<file path="src/rtl/sdf_fft32_pkg.sv">
// Shared constants, state type and helpers for the 32-point SDF FFT sequencer.
package sdf_fft32_pkg;

  localparam int NPT     = 32;
  localparam int NSTG    = 5;
  localparam int STG_REG = 1;
  localparam int CNT_W   = $clog2(NPT);

  // Cycle offset of stage s: sum of the latencies of all stages ahead of it.
  function automatic int stage_off(input int s);
    int acc;
    acc = 0;
    for (int i = 0; i < s; i++) begin
      acc += (16 >> i) + STG_REG;
    end
    return acc;
  endfunction

  localparam int STG_OFF [NSTG] = '{stage_off(0), stage_off(1), stage_off(2),
                                    stage_off(3), stage_off(4)};

  // Total pipe latency: a sample entering stage 0 leaves the last stage L advances later.
  localparam int L      = stage_off(NSTG - 1) + 1 + STG_REG;
  localparam int FCNT_W = $clog2(L + 1);

  typedef enum logic [1:0] {
    ST_IDLE,
    ST_RUN,
    ST_FLUSH
  } state_e;

  function automatic logic [4:0] bitrev5(input logic [4:0] v);
    logic [4:0] r;
    for (int i = 0; i < 5; i++) begin
      r[i] = v[4-i];
    end
    return r;
  endfunction

endpackage

</file>
<file path="src/rtl/sdf_fft32_ctrl_if.sv">
// Handshake and control bundle between the sequencer and the SDF pipeline.
interface sdf_fft32_ctrl_if;
  logic        in_valid;
  logic        in_ready;
  logic        flush_req;
  logic        stage_en;
  logic        in_zero;
  logic [4:0]  bf_en;
  logic [29:0] tw_addr;
  logic        out_valid;
  logic [4:0]  out_index;
  logic        frame_done;
  logic        busy;

  modport master (
    input  in_valid, flush_req,
    output in_ready, stage_en, in_zero, bf_en, tw_addr,
           out_valid, out_index, frame_done, busy
  );

  modport slave (
    output in_valid, flush_req,
    input  in_ready, stage_en, in_zero, bf_en, tw_addr,
           out_valid, out_index, frame_done, busy
  );
endinterface

</file>
<file path="src/rtl/sdf_stage_seq.sv">
// Per-stage decode: local count, butterfly/bypass select and twiddle address.
module sdf_stage_seq
  import sdf_fft32_pkg::*;
#(
  parameter int STAGE  = 0,
  parameter int OFF    = 0,
  parameter int TW_OFS = 0
) (
  input  logic [4:0] acnt_i,
  input  logic       active_i,
  output logic       bf_en_o,
  output logic [5:0] tw_addr_o
);

  localparam logic [4:0] OFF5 = 5'(OFF % 32);
  localparam logic [5:0] TWO6 = 6'(TW_OFS % 64);

  logic [4:0] k;

  // Local count wraps mod 32; the stage's half-period bit selects butterfly mode.
  assign k         = acnt_i - OFF5;
  assign bf_en_o   = active_i & k[NSTG-1-STAGE];
  assign tw_addr_o = active_i ? ({1'b0, k} + TWO6) : 6'd0;

endmodule

</file>
<file path="src/rtl/sdf_fft32_ctrl.sv">
// Sequencing controller for the 32-point radix-2 SDF FFT pipeline.
module sdf_fft32_ctrl
  import sdf_fft32_pkg::*;
#(
  parameter int TW_OFS = 0
) (
  input  logic             clk,
  input  logic             rst,
  sdf_fft32_ctrl_if.master bus
);

  localparam logic [FCNT_W-1:0] L_W = FCNT_W'(L);

  state_e             state_q, state_d;
  logic [CNT_W-1:0]   acnt_q, acnt_d;
  logic [CNT_W-1:0]   scnt_q, scnt_d;
  logic [CNT_W-1:0]   ocnt_q, ocnt_d;
  logic [FCNT_W-1:0]  fcnt_q, fcnt_d;
  logic [FCNT_W-1:0]  fl_rem_q, fl_rem_d;
  logic               pend_q, pend_d;

  logic               st_idle, st_run, st_flush;
  logic               stage_en, out_valid;
  logic [FCNT_W-1:0]  fcnt_inc;
  logic [4:0]         bf_en;
  logic [29:0]        tw_addr;

  assign st_idle  = (state_q == ST_IDLE);
  assign st_run   = (state_q == ST_RUN);
  assign st_flush = (state_q == ST_FLUSH);

  // During flush the pipe is advanced every cycle with zeros, whatever the source does.
  assign stage_en  = ((st_idle | st_run) & bus.in_valid) | st_flush;
  assign out_valid = (st_run & stage_en & (fcnt_q == L_W)) |
                     (st_flush & (fl_rem_q <= fcnt_q));
  assign fcnt_inc  = (fcnt_q == L_W) ? fcnt_q : fcnt_q + 1'b1;

  assign bus.stage_en   = stage_en;
  assign bus.in_ready   = ~st_flush;
  assign bus.in_zero    = st_flush;
  assign bus.busy       = ~st_idle;
  assign bus.out_valid  = out_valid;
  assign bus.out_index  = bitrev5(ocnt_q);
  assign bus.frame_done = out_valid & (ocnt_q == '1);
  assign bus.bf_en      = bf_en;
  assign bus.tw_addr    = tw_addr;

  for (genvar g = 0; g < NSTG; g++) begin : g_stage
    sdf_stage_seq #(
      .STAGE  (g),
      .OFF    (STG_OFF[g]),
      .TW_OFS (TW_OFS)
    ) u_seq (
      .acnt_i    (acnt_q),
      .active_i  (~st_idle),
      .bf_en_o   (bf_en[g]),
      .tw_addr_o (tw_addr[6*g +: 6])
    );
  end

  // Next-state and counter update for IDLE / RUN / FLUSH.
  always_comb begin
    // NOTE: every _d takes its _q first so no path through this block can infer a latch.
    state_d  = state_q;
    acnt_d   = acnt_q;
    scnt_d   = scnt_q;
    ocnt_d   = ocnt_q;
    fcnt_d   = fcnt_q;
    fl_rem_d = fl_rem_q;
    pend_d   = pend_q;

    case (state_q)
      ST_IDLE: begin
        if (bus.in_valid) begin
          state_d = ST_RUN;
          acnt_d  = acnt_q + 1'b1;
          scnt_d  = scnt_q + 1'b1;
          fcnt_d  = fcnt_inc;
        end
      end
      ST_RUN: begin
        if (stage_en) begin
          acnt_d = acnt_q + 1'b1;
          scnt_d = scnt_q + 1'b1;
          fcnt_d = fcnt_inc;
        end
        if (out_valid) ocnt_d = ocnt_q + 1'b1;
        pend_d = pend_q | bus.flush_req;
        // Drain only at a frame boundary, judged after this cycle's acceptance.
        if (pend_d && (scnt_d == '0)) begin
          state_d  = ST_FLUSH;
          fl_rem_d = L_W;
          pend_d   = 1'b0;
        end
      end
      ST_FLUSH: begin
        acnt_d   = acnt_q + 1'b1;
        fl_rem_d = fl_rem_q - 1'b1;
        if (out_valid) ocnt_d = ocnt_q + 1'b1;
        if (fl_rem_q == FCNT_W'(1)) begin
          state_d  = ST_IDLE;
          acnt_d   = '0;
          scnt_d   = '0;
          ocnt_d   = '0;
          fcnt_d   = '0;
          fl_rem_d = '0;
        end
      end
      default: state_d = ST_IDLE;
    endcase
  end

  // State registers; reset discards any frame in flight.
  always_ff @(posedge clk) begin
    // NOTE: reset is synchronous here, so it sits inside the clocked branch and not in the sensitivity list.
    if (rst) begin
      state_q  <= ST_IDLE;
      acnt_q   <= '0;
      scnt_q   <= '0;
      ocnt_q   <= '0;
      fcnt_q   <= '0;
      fl_rem_q <= '0;
      pend_q   <= 1'b0;
    end else begin
      state_q  <= state_d;
      acnt_q   <= acnt_d;
      scnt_q   <= scnt_d;
      ocnt_q   <= ocnt_d;
      fcnt_q   <= fcnt_d;
      fl_rem_q <= fl_rem_d;
      pend_q   <= pend_d;
    end
  end

endmodule

</file>
<file path="src/flat_wrapper.sv">
// flat-port wrapper written by rule: the top's interface ports become plain ports
module sdf_fft32_ctrl_flat import sdf_fft32_pkg::*;
#(
  parameter int TW_OFS = 0
)
  (clk, rst, bus_in_valid, bus_flush_req, bus_in_ready, bus_stage_en, bus_in_zero, bus_bf_en, bus_tw_addr, bus_out_valid, bus_out_index, bus_frame_done, bus_busy);
  sdf_fft32_ctrl_if bus_i ();
  input  logic clk;
  input  logic rst;
  input wire logic [$bits(bus_i.in_valid)-1:0] bus_in_valid;
  input wire logic [$bits(bus_i.flush_req)-1:0] bus_flush_req;
  output wire logic [$bits(bus_i.in_ready)-1:0] bus_in_ready;
  output wire logic [$bits(bus_i.stage_en)-1:0] bus_stage_en;
  output wire logic [$bits(bus_i.in_zero)-1:0] bus_in_zero;
  output wire logic [$bits(bus_i.bf_en)-1:0] bus_bf_en;
  output wire logic [$bits(bus_i.tw_addr)-1:0] bus_tw_addr;
  output wire logic [$bits(bus_i.out_valid)-1:0] bus_out_valid;
  output wire logic [$bits(bus_i.out_index)-1:0] bus_out_index;
  output wire logic [$bits(bus_i.frame_done)-1:0] bus_frame_done;
  output wire logic [$bits(bus_i.busy)-1:0] bus_busy;
  assign bus_i.in_valid = bus_in_valid;
  assign bus_i.flush_req = bus_flush_req;
  assign bus_in_ready = bus_i.in_ready;
  assign bus_stage_en = bus_i.stage_en;
  assign bus_in_zero = bus_i.in_zero;
  assign bus_bf_en = bus_i.bf_en;
  assign bus_tw_addr = bus_i.tw_addr;
  assign bus_out_valid = bus_i.out_valid;
  assign bus_out_index = bus_i.out_index;
  assign bus_frame_done = bus_i.frame_done;
  assign bus_busy = bus_i.busy;
  sdf_fft32_ctrl #(.TW_OFS(TW_OFS)) u_core (.clk(clk), .rst(rst), .bus(bus_i));
endmodule
</file>
<file path="config.mk">
export PLATFORM = ihp-sg13g2
export DESIGN_NAME = sdf_fft32_ctrl_flat
export DESIGN_NICKNAME = d
export VERILOG_FILES = /design/src/rtl/sdf_fft32_pkg.sv /design/src/rtl/sdf_fft32_ctrl_if.sv /design/src/rtl/sdf_stage_seq.sv /design/src/rtl/sdf_fft32_ctrl.sv /design/src/flat_wrapper.sv
export SDC_FILE = /design/constraint.sdc
export NUM_CORES = 1
export LEC_CHECK = 0
export BUFFER_PORTS_ARGS = -buffer_cell sg13g2_buf_1
export CORE_ASPECT_RATIO = 1.4
export CORE_MARGIN = 20
export CORE_UTILIZATION = 51
export DETAILED_ROUTE_END_ITERATION = 16
export PLACE_DENSITY = 0.88
export SYNTH_ARGS = -nofsm -noshare
export SYNTH_HDL_FRONTEND = slang
export SYNTH_SLANG_ARGS = --single-unit
</file>
<file path="constraint.sdc">
create_clock -name clk -period 1.26 [get_ports clk]
set_input_delay 0.126 -clock clk [delete_from_list [all_inputs] [get_ports clk]]
set_output_delay 0.126 -clock clk [all_outputs]
set_load 0.1 [all_outputs]
</file>
## Yosys cells after proc, flatten, opt, wreduce, memory -nomap -nowiden

Cells that the tools add are included.

- Register bits: 30
- Bits of input ports: 4
- Output and inout port bits: 46
- Word-level logic and storage cells: 82

- $add $sub $neg: 9
- Magnitude comparators: 1
- Equal/unequal tests: 9
- Muxes and demuxes: 30
- Bitwise operators: 16
- Reduce and logical (&&, ||, !) cells: 10

Operators by type and width:

| operator | count |
|---|---|
| 2-to-1 mux 5 bit | 14 |
| 2-to-1 mux 6 bit | 6 |
| one-hot mux 5 bit (3 select lines) | 2 |
| one-hot mux 6 bit (3 select lines) | 1 |
| adder 5 x 1 -> 5 bit (second input constant) | 3 |
| subtractor 5 bit (second input constant) | 3 |
| one-hot mux 6 bit (2 select lines) | 1 |
| AND 1 bit | 10 |
| one-hot mux 5 bit (2 select lines) | 1 |
| AND reduction 3 bit | 3 |
| != test 2 bit (second input constant) | 4 |
| adder 6 x 1 -> 6 bit (second input constant) | 1 |
| == test 6 x 1 -> 1 bit (second input constant) | 1 |
| == test 6 bit (second input constant) | 1 |
| less-or-equal comparator 6 bit | 1 |
| 2-to-1 mux 2 bit | 3 |
| one-hot mux 2 bit (3 select lines) | 1 |
| subtractor 6 x 1 -> 6 bit (second input constant) | 1 |
| == test 5 bit (second input constant) | 1 |
| zero test 5 bit | 1 |
| subtractor 5 x 2 -> 5 bit (second input constant) | 1 |
| bitwise OR 1 bit | 4 |
| AND reduction 4 bit | 1 |
| nonzero test 3 bit | 1 |
| 8 further kinds | 9 |

## Longest topological paths before layout

Gate-level depths: netlist (run 1).

- Word-level depth: 10
- Depth in mapped cells: 9
- Gate-level depth less buffers: 7

## Modules after synthesis

From an unflattened synthesis (run 1), not the netlist that was laid out.

- Cell total of the unflattened synthesis: 267
- Area, all modules: 3762.9 um^2

Modules (own cells, without submodules):

| module | times used | cells an instance | area an instance (um^2) | sequential area each (um^2) |
|---|---|---|---|---|
| sdf_fft32_ctrl | 1 | 200 | 3093.4 | 1469.7 |
| sdf_stage_seq (u_core.g_stage[1].u_seq) | 1 | 17 | 181.4 | 0.0 |
| sdf_stage_seq (u_core.g_stage[3].u_seq) | 1 | 15 | 152.4 | 0.0 |
| sdf_stage_seq (u_core.g_stage[2].u_seq) | 1 | 13 | 136.1 | 0.0 |
| sdf_stage_seq (u_core.g_stage[4].u_seq) | 1 | 14 | 132.5 | 0.0 |
| sdf_stage_seq (u_core.g_stage[0].u_seq) | 1 | 8 | 67.1 | 0.0 |

## Least setup slack after synthesis (run 1)

No wires, ideal clock.

- Path type: register to output
- Start: register u_core.state_q[0]
- End: output bus_frame_done
- Arrival: 1972 ps
- Required time: 1134 ps
- Setup slack: -838 ps
- Stages on the path, launching flop included: 9
- Buffers on the path: 2
- Path through: dfrbpq_1 > nand2b_1 > buf_4 > inv_2 > nand2_1 > o21ai_1 > o21ai_1 > buf_4 > nor3_1

- Elaborated cells between the ends (all ways): 11
- Those cells by class: 2 x eq/ne; 8 x bitwise; 1 x reduce/logical

RTL lines:

| what | RTL line | RTL |
|---|---|---|
| start, declared | sdf_fft32_ctrl.sv:14 | `state_e state_q, state_d;` |
| start signal, assigned | sdf_fft32_ctrl.sv:125 | `state_q <= state_d;` |
| == test 2 bit (*) | sdf_fft32_ctrl.sv:30 | `assign st_flush = (state_q == ST_FLUSH);` |
| net bus_in_zero | flat_wrapper.sv:14 | `output wire logic [$bits(bus_i.in_zero)-1:0] bus_in_zero;` |
| bitwise OR 1 bit | sdf_fft32_ctrl.sv:33 | `assign stage_en = ((st_idle \| st_run) & bus.in_valid) \| st_flush;` |
| AND 1 bit (2 in a row) | sdf_fft32_ctrl.sv:34 | `assign out_valid = (st_run & stage_en & (fcnt_q == L_W)) \|` |
| bitwise OR 1 bit (*) | sdf_fft32_ctrl.sv:34 |  |
| AND 1 bit (*) | sdf_fft32_ctrl.sv:44 | `assign bus.frame_done = out_valid & (ocnt_q == '1);` |
| end, declared | flat_wrapper.sv:19 | `output wire logic [$bits(bus_i.frame_done)-1:0] bus_frame_done;` |

The timed path passes the listed nets; every way through them passes the cells marked *.

## Worst setup path after layout (run 1)

- Start: register u_core.fcnt_q[1]
- End: output bus_frame_done

- Cells in the longest elaborated chain, start to end: 4
- Elaborated cells between the ends (all ways): 6
- Those cells by class: 1 x order compare; 1 x eq/ne; 4 x bitwise

Ends and longest elaborated chain:

| what | RTL line | RTL |
|---|---|---|
| start, declared | sdf_fft32_ctrl.sv:18 | `logic [FCNT_W-1:0] fcnt_q, fcnt_d;` |
| start signal, assigned | sdf_fft32_ctrl.sv:129 | `fcnt_q <= fcnt_d;` |
| less-or-equal comparator 6 bit or == test 6 bit (tied branches) | sdf_fft32_ctrl.sv:35, sdf_fft32_ctrl.sv:34 |  |
| AND 1 bit, on equally long branches | sdf_fft32_ctrl.sv:35, sdf_fft32_ctrl.sv:34 |  |
| bitwise OR 1 bit (*) | sdf_fft32_ctrl.sv:34 |  |
| AND 1 bit (*) | sdf_fft32_ctrl.sv:44 |  |

Mark *: on every way between the ends. The rest lies on a longest branch, timed or not.

==> impl_metrics.csv, run 1 <==
group,metric,value,unit
yosys,synth_cell_types,33,
final_layout,antennaDiodeCount,0,
timing,relSlewSlack,83.1,%
clocking,cts_hold_buf,0,
power_and_ir_drop,p_leak,162,nW
place,portBuffers,44,
place,gp_congestion,0.515,
floorplan,die_area,16200,um2
status,outcome,"finished with violations",
status,violations,"negative setup slack",
timing,setup_viol,7,
critical_path,cp.arrival,1.30,ns
hold_path,hold_path.startpoint,"rst",
hold_path,hp-class,"in2reg",
yosys,avgSynthCellArea,13.3,um2
yosys,syn_area,3840,um2
floorplan,ios,50,
critical_path,cp-end-kind,"output pin",
critical_path,crit_fanout,4,
drt,drt_wl_total,8.36,mm
global_routing,grt_pass1_wl,13.2,mm
critical_path,r2r_slack,-0.08,ns
global_routing,grt_pass1_vias,2086,
clocking,cts_root_buf,"buf_4",
floorplan,die_y,143,um
clocking,htreeDepth,3,
floorplan,initial_utilization,53.6,%
drt,wl_metal3,3.24,mm
floorplan,nWellTaps,0,
critical_path,r2r_cells,9,
drt,drc,0,
yosys,syn_inst,290,
floorplan,num_rows,26,
clocking,cts_tree,"built",
hold_path,min_to,"u_core.scnt_q[2]$_SDFFE_PP0P_",
clocking,cts_inserted_buffers,9,
critical_path,cp-start-kind,"flip-flop",
final_layout,area_delta_synth_final,38.8,%
clocking,clock_latency,0.22,ns
drt,wl_metal4,491,um
global_routing,grt_max_degree,9,
timing,drv_fanout,0,
power_and_ir_drop,ir_drop,10.4,mV
timing,skew,0.00253,ns
timing,max_freq,0.700,GHz
global_routing,antenna_found_initial,0,
clocking,clk_path_buf_depth,2,
critical_path,critical_path_required,1.13,ns
yosys,synth_warnings,1,
global_routing,grt_overflow,0,
drt,dr.first_iter.drc_count,164,
timing,period_share,113,%
hold_path,holdPathStages,2,
drt,wl_metal2,4.63,mm
global_routing,grt.total_usage,7.47,%
place,dp_hpwl,6.50,mm
clocking,clock_sinks,30,
final_layout,final_cell_mix,"49 x buf_1, 30 x tiehi, 26 x o21ai_1, 24 x buf_8, 23 x nor2_1",
timing,rsz0062_at_grt,"yes",
clocking,clkTransAtPathRegs,0.04,ns
power_and_ir_drop,finalPower,3.09,mW
timing,hold_violations,0,
drt,postRouteAntennaNets,0,
floorplan,coreArea,7170,um2
yosys,ys_ff_latch,30,
timing,final_max_slew_viol_count,0,
drt,first_pass_iters,4,
critical_path,r2r-start,"u_core.fcnt_q[1]$_SDFFE_PP0P_",
drt,vias_per_cell,5.67,
power_and_ir_drop,power-per-cell-area,579,nW/um2
critical_path,r2r-end,"u_core.ocnt_q[2]$_SDFFE_PP0P_",
yosys,seq_area_frac_synth,38.2,%
timing,period_needed,1.43,ns
critical_path,critPathKind,"reg2out",
final_layout,drive_above_1_share,24.0,%
timing,setup_ws,-0.169,ns
drt,num_vias,2245,
floorplan,dieWidth,113,um
place,place_inst,368,
timing,tightest_slew,0.424,ns
final_layout,final_common_cell,"buf_1",
flow_run,drv_cap,0,
final_layout,final_cell_count_no_fill,396,
final_layout,layout.nets,400,
drt,avgRoutedWirePerCell,21.1,um
## worst max-delay path: stages (launching register included)
cell	delay, ns
dfrbpq_2	0.19
nand2b_1	0.09
or4_1	0.23
o21ai_1	0.12
o21ai_1	0.12
buf_2	0.11
nor3_2	0.09
buf_8	0.14
## layout make-up
class	count	area [um2]
multi-input cells	210	2080
fillers	316	1840
flip-flops and latches	30	1490
repair buffers	96	1270
tie cells	35	254
clock buffers	9	131
inverters	14	96.2
clock inverters	2	10.9
## where the power goes
part,internal [mW],switching (mW),total (mW)
clock network,0.265,0.222,0.487
logic,0.396,0.796,1.19
registers,1.37,0.0414,1.41
## worst max-delay path by stage
stage | cells past startpoint | end | from | slack (ns)
final | 7 | bus_frame_done | u_core.fcnt_q[1]$_SDFFE_PP0P_ | -0.17
after detailed placement | 7 | u_core.ocnt_q[2]$_SDFFE_PP0P_ | u_core.fcnt_q[5]$_SDFFE_PP0P_ | -0.03
after global placement | 7 | u_core.ocnt_q[3]$_SDFFE_PP0P_ | u_core.fcnt_q[1]$_SDFFE_PP0P_ | 0.008
after CTS | 7 | bus_frame_done | u_core.fcnt_q[0]$_SDFFE_PP0P_ | -0.15
after floorplan | 6 | bus_frame_done | u_core.fcnt_q[0]$_SDFFE_PP0P_ | -0.19
after global routing | 8 | bus_frame_done | u_core.fcnt_q[1]$_SDFFE_PP0P_ | -0.27
## metrics by stage
stage | util (%) | area (um2) | hold WS (ns) | setup TNS, ns | setup WS [ns]
floorplan | - | 4190 | 0.258 | -0.272 | -0.189
global placement | 68.2 | 4890 | 0.315 | 0 | 0.00811
detailed placement | 68.2 | 4890 | 0.321 | -0.0868 | -0.0301
CTS | 72.2 | 5180 | 0.148 | -0.458 | -0.150
global route | 74.4 | 5330 | 0.158 | -1.45 | -0.267
finish | 74.4 | 5330 | 0.157 | -0.605 | -0.169
## cell families (layout without fill, tap and decap cells)
logic type	Yosys count	in the layout	synth area share (%)
compound gates	56	56	14.0
buf+inv	48	121	9.30
other cells	2	35	0.378
flops	30	30	38.2
xor+xnor	16	16	6.04
mux	1	1	0.472
simple gates	137	137	31.5
## cells in the mapped netlist, drive strengths merged
library cell / count / area share [%]
tiehi: 1 / 0.19
and3: 1 / 0.33
a21oi: 19 / 4.5
nor2b: 15 / 3.7
and2: 10 / 2.4
nand3: 16 / 3.8
nand2: 19 / 3.6
mux2: 1 / 0.47
a221oi: 2 / 0.76
nor3: 12 / 2.8
or4: 5 / 1.9
a21o: 2 / 0.66
a22oi: 7 / 2.0
tielo: 1 / 0.19
nand4: 3 / 0.85
dfrbpq: 30 / 38
xor2: 6 / 2.3
nand2b: 10 / 2.4
nor4: 2 / 0.57
or3: 1 / 0.33
and4: 2 / 0.76
inv: 14 / 2.0
nand3b: 2 / 0.66
or2: 3 / 0.71
nor2: 36 / 6.8
buf: 34 / 7.3
xnor2: 10 / 3.8
o21ai: 26 / 6.1
## layer usage
layer / global-route usage (%) / part of all wire, % / up-vias
Metal4: 0.514 / 5.9 / 0
Metal3: 9.69 / 39 / 86
Metal2: 21.3 / 55 / 1002
Metal5: 0 / 0 / -
Metal1: - / - / 1157
## registers in the layout, indices dropped and copies added, names as in the netlist
register / flops
u_core.pend_q: 1
u_core.scnt_q: 5
u_core.state_q: 2
u_core.fcnt_q: 6
u_core.acnt_q: 5
u_core.fl_rem_q: 6
u_core.ocnt_q: 5
## repair_timing
item,CTS,global route
endpoints found under the setup margin,24,37
setup buffers,10,9
pin swaps,4,14
resized for setup,17,20
Note: power is estimated with default switching activity, not from simulation.
==> inputs of run 2 (changes only) <==
--- a/config.mk
+++ b/config.mk
@@ -8,9 +8,10 @@
 export BUFFER_PORTS_ARGS = -buffer_cell sg13g2_buf_1
 export CORE_ASPECT_RATIO = 1.4
 export CORE_MARGIN = 20
-export CORE_UTILIZATION = 51
+export CORE_UTILIZATION = 52
+export CTS_BUF_LIST = sg13g2_buf_2 sg13g2_buf_4 sg13g2_buf_8
 export DETAILED_ROUTE_END_ITERATION = 16
-export PLACE_DENSITY = 0.88
+export PLACE_DENSITY = 0.89
 export SYNTH_ARGS = -nofsm -noshare
 export SYNTH_HDL_FRONTEND = slang
 export SYNTH_SLANG_ARGS = --single-unit
==> run 2 against run 1 <==
  * The flow still finishes with violations (negative setup slack)
  * Sequential power about the same
  * Via count decreased by 2.4%
  * Global-route usage fell by 0.29 points
  * Non-clock buffer count is 4 lower
  * Combinational power about the same
  * Wire length fell by 0.32%
  * Worst hold slack improved by 0.020 ns
  * Sequential share of layout area is essentially flat
  * Maximum frequency shrank 0.94%
  * Sequential cell count unchanged
  * Critical path depth unchanged
  * Cell count is 1.0% lower
  * Critical endpoint unchanged
  * Highest routed layer unchanged
==> impl_metrics.csv, run 2 (synthesized netlist as in run 1, its figures left out) <==
group,metric,value,unit
critical_path,crit_buf_inv,2,
floorplan,nWellTaps,0,
final_layout,layout.nets,396,
clocking,cts_hold_buf,0,
critical_path,cp-start-kind,"flip-flop",
timing,final_max_slew_viol_count,0,
timing,setup_viol,7,
final_layout,top_regs,"u_core.fcnt_q: 6 flops, u_core.fl_rem_q: 6 flops",
critical_path,critPathKind,"reg2out",
drt,first_pass_iters,4,
timing,period_share,114,%
global_routing,grt_overflow,0,
floorplan,ios,50,
clocking,clk_path_buf_depth,2,
floorplan,num_rows,26,
floorplan,dieWidth,113,um
final_layout,area_delta_synth_final,38.2,%
place,gp_congestion,0.504,
drt,vias_per_cell,5.59,
critical_path,critPathMaxStageDelay,0.23,ns
clocking,cts_root_buf,"buf_4",
clocking,cts_tree,"built",
timing,relSlewSlack,83.1,%
drt,postRouteAntennaNets,0,
critical_path,cp.arrival,1.32,ns
drt,drt_wl_total,8.33,mm
timing,max_freq,0.693,GHz
timing,hold_violations,0,
floorplan,initial_utilization,53.9,%
final_layout,drive_above_1_share,25.0,%
status,violations,"negative setup slack",
drt,drc,0,
drt,num_vias,2191,
floorplan,die_y,142,um
timing,tightest_slew,0.424,ns
final_layout,final_cell_mix,"41 x buf_1, 30 x tiehi, 26 x o21ai_1, 25 x buf_4, 25 x buf_8",
critical_path,cp_slowest_cell,"or4_1",
power_and_ir_drop,power-per-cell-area,583,nW/um2
final_layout,antennaDiodeCount,0,
critical_path,crit_fanout,3,
status,outcome,"finished with violations",
global_routing,grt_max_degree,9,
power_and_ir_drop,finalPower,3.10,mW
critical_path,r2r_slack,-0.08,ns
flow_run,drv_cap,0,
timing,skew,0.00530,ns
drt,avgRoutedWirePerCell,21.2,um
drt,dr.first_iter.drc_count,163,
timing,rsz0062_at_grt,"yes",
clocking,clkTransAtPathRegs,0.04,ns
floorplan,die_area,16000,um2
global_routing,grt_pass1_wl,12.7,mm
clocking,htreeDepth,3,
global_routing,grt.total_usage,7.18,%
timing,drv_fanout,0,
place,place_worst_setup_slack,0.00920,ns
timing,setup_ws,-0.182,ns
critical_path,cp-end-kind,"output pin",
floorplan,coreArea,7120,um2
final_layout,final_common_cell,"buf_1",
place,portBuffers,44,
critical_path,cp_common_cell,"o21ai_1",
critical_path,cp_top_family,"simple AND/OR/NAND/NOR gates",
clocking,cts_inserted_buffers,9,
critical_path,crit_path_cell_trace,"nand2b_1, or4_1, o21ai_1, o21ai_1, buf_2, nor3_2, buf_8",
clocking,clock_latency,0.22,ns
power_and_ir_drop,ir_drop,10.3,mV
global_routing,grt_pass1_vias,2015,
place,dp_hpwl,6.59,mm
global_routing,antenna_found_initial,0,
timing,period_needed,1.44,ns
hold_path,hp-class,"in2reg",
clocking,clock_sinks,30,
critical_path,critical_path_required,1.13,ns
power_and_ir_drop,p_leak,157,nW
run 2: changes by cell type in the layout (fill, tap and decap cells not counted), moves of 2 or more:
cell / delta
buf_1: -8
dfrbpq_1: +2
buf_4: +4
dfrbpq_2: -2
inv_2: +2
run 2: power by group:
group          switching (mW)  internal [mW]
Clock                   0.230          0.265
Combinational           0.797          0.398
Sequential             0.0412           1.37
run 2: cell type report:
| class | count | area [um2] |
|---|---|---|
| Inverter | 14 | 94.3 |
| Fill cell | 321 | 1810 |
| Clock inverter | 2 | 10.9 |
| Multi-Input combinational cell | 210 | 2090 |
| Sequential cell | 30 | 1490 |
| Timing Repair Buffer | 92 | 1250 |
| Clock buffer | 9 | 131 |
| Tie cell | 35 | 254 |
run 2: tightest hold or removal path, cell delays in order:
cell and delay (ns):
buf_1 0.06, a21oi_1 0.07, or2_1 0.07, a21oi_1 0.03
run 2: worst paths after layout:
path                             startpoint  cells past startpoint                              to
max reg2reg   u_core.fcnt_q[1]$_SDFFE_PP0P_                      9   u_core.ocnt_q[2]$_SDFFE_PP0P_
max           u_core.fcnt_q[1]$_SDFFE_PP0P_                      7                  bus_frame_done
min                           bus_flush_req                      4      u_core.pend_q$_SDFFE_PP0P_
min reg2reg  u_core.state_q[1]$_SDFFE_PP0P_                      1  u_core.state_q[0]$_SDFFE_PP0P_
run 2: metrics by stage:
stage / hold slack (ns) / cell area [um2] / TNS (ns) / instances / utilization (%)
final: 0.177 / 5310 / -0.556 / 392 / 74.6
after global routing: 0.170 / 5310 / -1.41 / 392 / 74.6
after CTS: 0.162 / 5160 / -3.35 / 386 / 72.4
after global placement: 0.282 / 4940 / 0 / 371 / 69.3
after detailed placement: 0.302 / 4940 / 0 / 371 / 69.3
after floorplan: 0.258 / 4190 / -0.272 / 323 / -
run 2: routing by layer:
layer | share of wire, % | track usage, % | wire length [um] | up-vias
Metal3 | 38 | 9.34 | 3130 | 96
Metal1 | - | - | - | 1151
Metal5 | 0 | 0 | 0 | -
Metal2 | 56 | 20.8 | 4700 | 944
Metal4 | 6.0 | 0.122 | 498 | 0
run 2: timing repair:
item                                   in CTS  in global routing
pin swaps                                   4                 12
endpoints found under the hold margin       0                  0
setup buffers                               4                  8
setup endpoints to repair                  34                 44
gates resized for setup                    10                 26
==> inputs of run 3 (changes only) <==
==> constraint.sdc (replaced) <==
create_clock -name clk -period 1.25 [get_ports clk]
set_input_delay 0.125 -clock clk [delete_from_list [all_inputs] [get_ports clk]]
set_output_delay 0.125 -clock clk [all_outputs]
set_load 0.1 [all_outputs]
==> run 3 against run 2 <==
  * The flow still finishes with violations (negative setup slack)
  * Final area increased by 1.5%
  * Via count increased by 0.50%
  * Wire length increased by 1.7%
  * Register-to-register slack got worse by 0.06 ns
  * Global-route usage increased by 0.22 points
  * Non-clock buffer count increased by 1
  * Sequential power about the same
  * Clock skew increased by 0.0022 ns
  * Sequential cell count unchanged
  * Sequential share of layout area decreased by 0.29 points
  * Utilization increased by 1.1 points
  * Critical path type unchanged
  * Largest power group unchanged
==> impl_metrics.csv, run 3 (synthesized netlist as in run 1, its figures left out) <==
group,metric,value,unit
timing,setup_viol,7,
place,place_inst,369,
power_and_ir_drop,finalPower,3.17,mW
final_layout,final_common_cell,"buf_1",
clocking,clkTransAtPathRegs,0.04,ns
drt,drc,0,
clocking,cts_root_buf,"buf_4",
hold_path,holdPathStages,2,
critical_path,cp-end-kind,"output pin",
floorplan,coreArea,7120,um2
global_routing,grt.total_usage,7.41,%
drt,dr.first_iter.drc_count,215,
global_routing,grt_pass1_vias,2063,
drt,vias_per_cell,5.60,
timing,relSlewSlack,83.0,%
drt,drt_wl_total,8.47,mm
final_layout,final_cell_count_no_fill,393,
final_layout,layout.nets,397,
critical_path,cp.arrival,1.31,ns
final_layout,area_delta_synth_final,40.4,%
floorplan,initial_utilization,53.9,%
hold_path,hold_path.startpoint,"rst",
floorplan,nWellTaps,0,
clocking,cts_tree,"built",
clocking,clk_path_buf_depth,2,
floorplan,num_rows,26,
critical_path,crit_path_cell_trace,"nand2b_1, o21ai_1, a221oi_1, o21ai_1, buf_2, nor3_2, buf_8",
timing,tightest_slew,0.425,ns
timing,rsz0062_at_grt,"yes",
status,outcome,"finished with violations",
final_layout,drive_above_1_share,29.3,%
clocking,cts_inserted_buffers,9,
drt,wl_metal2,4.48,mm
power_and_ir_drop,power-per-cell-area,587,nW/um2
critical_path,r2r_slack,-0.14,ns
critical_path,critPathMaxStageDelay,0.21,ns
timing,period_needed,1.44,ns
flow_run,drv_cap,0,
floorplan,die_area,16000,um2
status,violations,"negative setup slack",
clocking,htreeDepth,3,
timing,hold_violations,0,
hold_path,min_to,"u_core.scnt_q[3]$_SDFFE_PP0P_",
floorplan,die_y,142,um
place,gp_congestion,0.500,
global_routing,grt_overflow,0,
clocking,clock_sinks,30,
floorplan,dieWidth,113,um
clocking,cts_hold_buf,0,
critical_path,critical_path_required,1.12,ns
drt,postRouteAntennaNets,0,
timing,max_freq,0.696,GHz
drt,first_pass_iters,4,
power_and_ir_drop,p_leak,157,nW
final_layout,fin_util,75.7,%
global_routing,antenna_found_initial,0,
global_routing,grt_pass1_wl,12.8,mm
critical_path,cp_slowest_cell,"dfrbpq_2",
critical_path,crit_buf_inv,2,
drt,wl_metal3,3.28,mm
place,portBuffers,44,
clocking,clock_latency,0.22,ns
critical_path,r2r_cells,9,
hold_path,hp-class,"in2reg",
final_layout,antennaDiodeCount,0,
drt,avgRoutedWirePerCell,21.6,um
timing,skew,0.00748,ns
critical_path,r2r-start,"u_core.fcnt_q[1]$_SDFFE_PP0P_",
power_and_ir_drop,ir_drop,7.33,mV
drt,num_vias,2202,
timing,period_share,115,%
critical_path,critPathKind,"reg2out",
timing,final_max_slew_viol_count,0,
critical_path,r2r-end,"u_core.ocnt_q[2]$_SDFFE_PP0P_",
floorplan,ios,50,
critical_path,cp_common_cell,"o21ai_1",
place,postPlaceCellArea,4950,um2
final_layout,nFillCells,311,
timing,drv_fanout,0,
critical_path,crit_fanout,5,
drt,wl_metal4,715,um
timing,setup_ws,-0.186,ns
final_layout,fin_area,5390,um2
final_layout,top_regs,"u_core.fcnt_q: 6 flops, u_core.fl_rem_q: 6 flops",
critical_path,cp-start-kind,"flip-flop",
critical_path,cp_top_family,"compound AO/OA/AOI/OAI gates",
final_layout,final_cell_mix,"39 x buf_1, 30 x tiehi, 28 x buf_8, 26 x o21ai_1, 22 x nor2_1",
place,dp_hpwl,6.32,mm
global_routing,grt_max_degree,9,
run 3: changes by cell type in the layout (fill, tap and decap cells not counted), moves of 3 or more:
cell	change
buf_2	+5
buf_4	-5
buf_8	+3
dfrbpq_1	-4
dfrbpq_2	+4
run 3: worst max path at each step:
| stage | start | to | cells past startpoint |
|---|---|---|---|
| global placement | u_core.fcnt_q[2]$_SDFFE_PP0P_ | u_core.ocnt_q[4]$_SDFFE_PP0P_ | 7 |
| global route | u_core.fcnt_q[1]$_SDFFE_PP0P_ | bus_frame_done | 7 |
| floorplan | u_core.fcnt_q[0]$_SDFFE_PP0P_ | bus_frame_done | 6 |
| detailed placement | u_core.fcnt_q[2]$_SDFFE_PP0P_ | u_core.ocnt_q[4]$_SDFFE_PP0P_ | 7 |
| finish | u_core.fcnt_q[1]$_SDFFE_PP0P_ | bus_frame_done | 7 |
| CTS | u_core.fcnt_q[0]$_SDFFE_PP0P_ | bus_frame_done | 7 |
run 3: metrics by stage:
| step | TNS [ns] | hold WS [ns] | setup slack (ns) |
|---|---|---|---|
| floorplan | -0.248 | 0.257 | -0.198 |
| finish | -0.856 | 0.149 | -0.186 |
| global placement | 0 | 0.280 | 0.0230 |
| CTS | -0.332 | 0.132 | -0.138 |
| detailed placement | -0.0902 | 0.297 | -0.0340 |
| global route | -1.44 | 0.148 | -0.267 |
run 3: where the power goes:
part | switching [mW] | internal [mW]
logic | 0.811 | 0.434
clock network | 0.233 | 0.267
registers | 0.0420 | 1.38
total | 1.09 | 2.08
run 3: metal layers:
layer / share of wire [%] / track usage (%)
Metal4: 8.4 / 0.733
Metal2: 53 / 20.7
Metal5: 0 / 0
Metal3: 39 / 9.75
run 3: area by class of cell:
cell class                 count  area [um2]  share of cell area (%)
clock buffer                   9         131                    2.42
inverter                      14        99.8                    1.85
clock inverter                 2        10.9                   0.202
timing repair buffer          93        1280                    23.6
multi-input combinational    210        2130                    39.5
tie                           35         254                    4.71
sequential                    30        1490                    27.7
run 3: timing repair:
action                                  CTS  global route
resized for setup                        23            31
cloned                                    0             0
pin swaps                                13            10
endpoints found under the setup margin   14            47
hold endpoints to repair                  0             0
setup buffers                             9             5
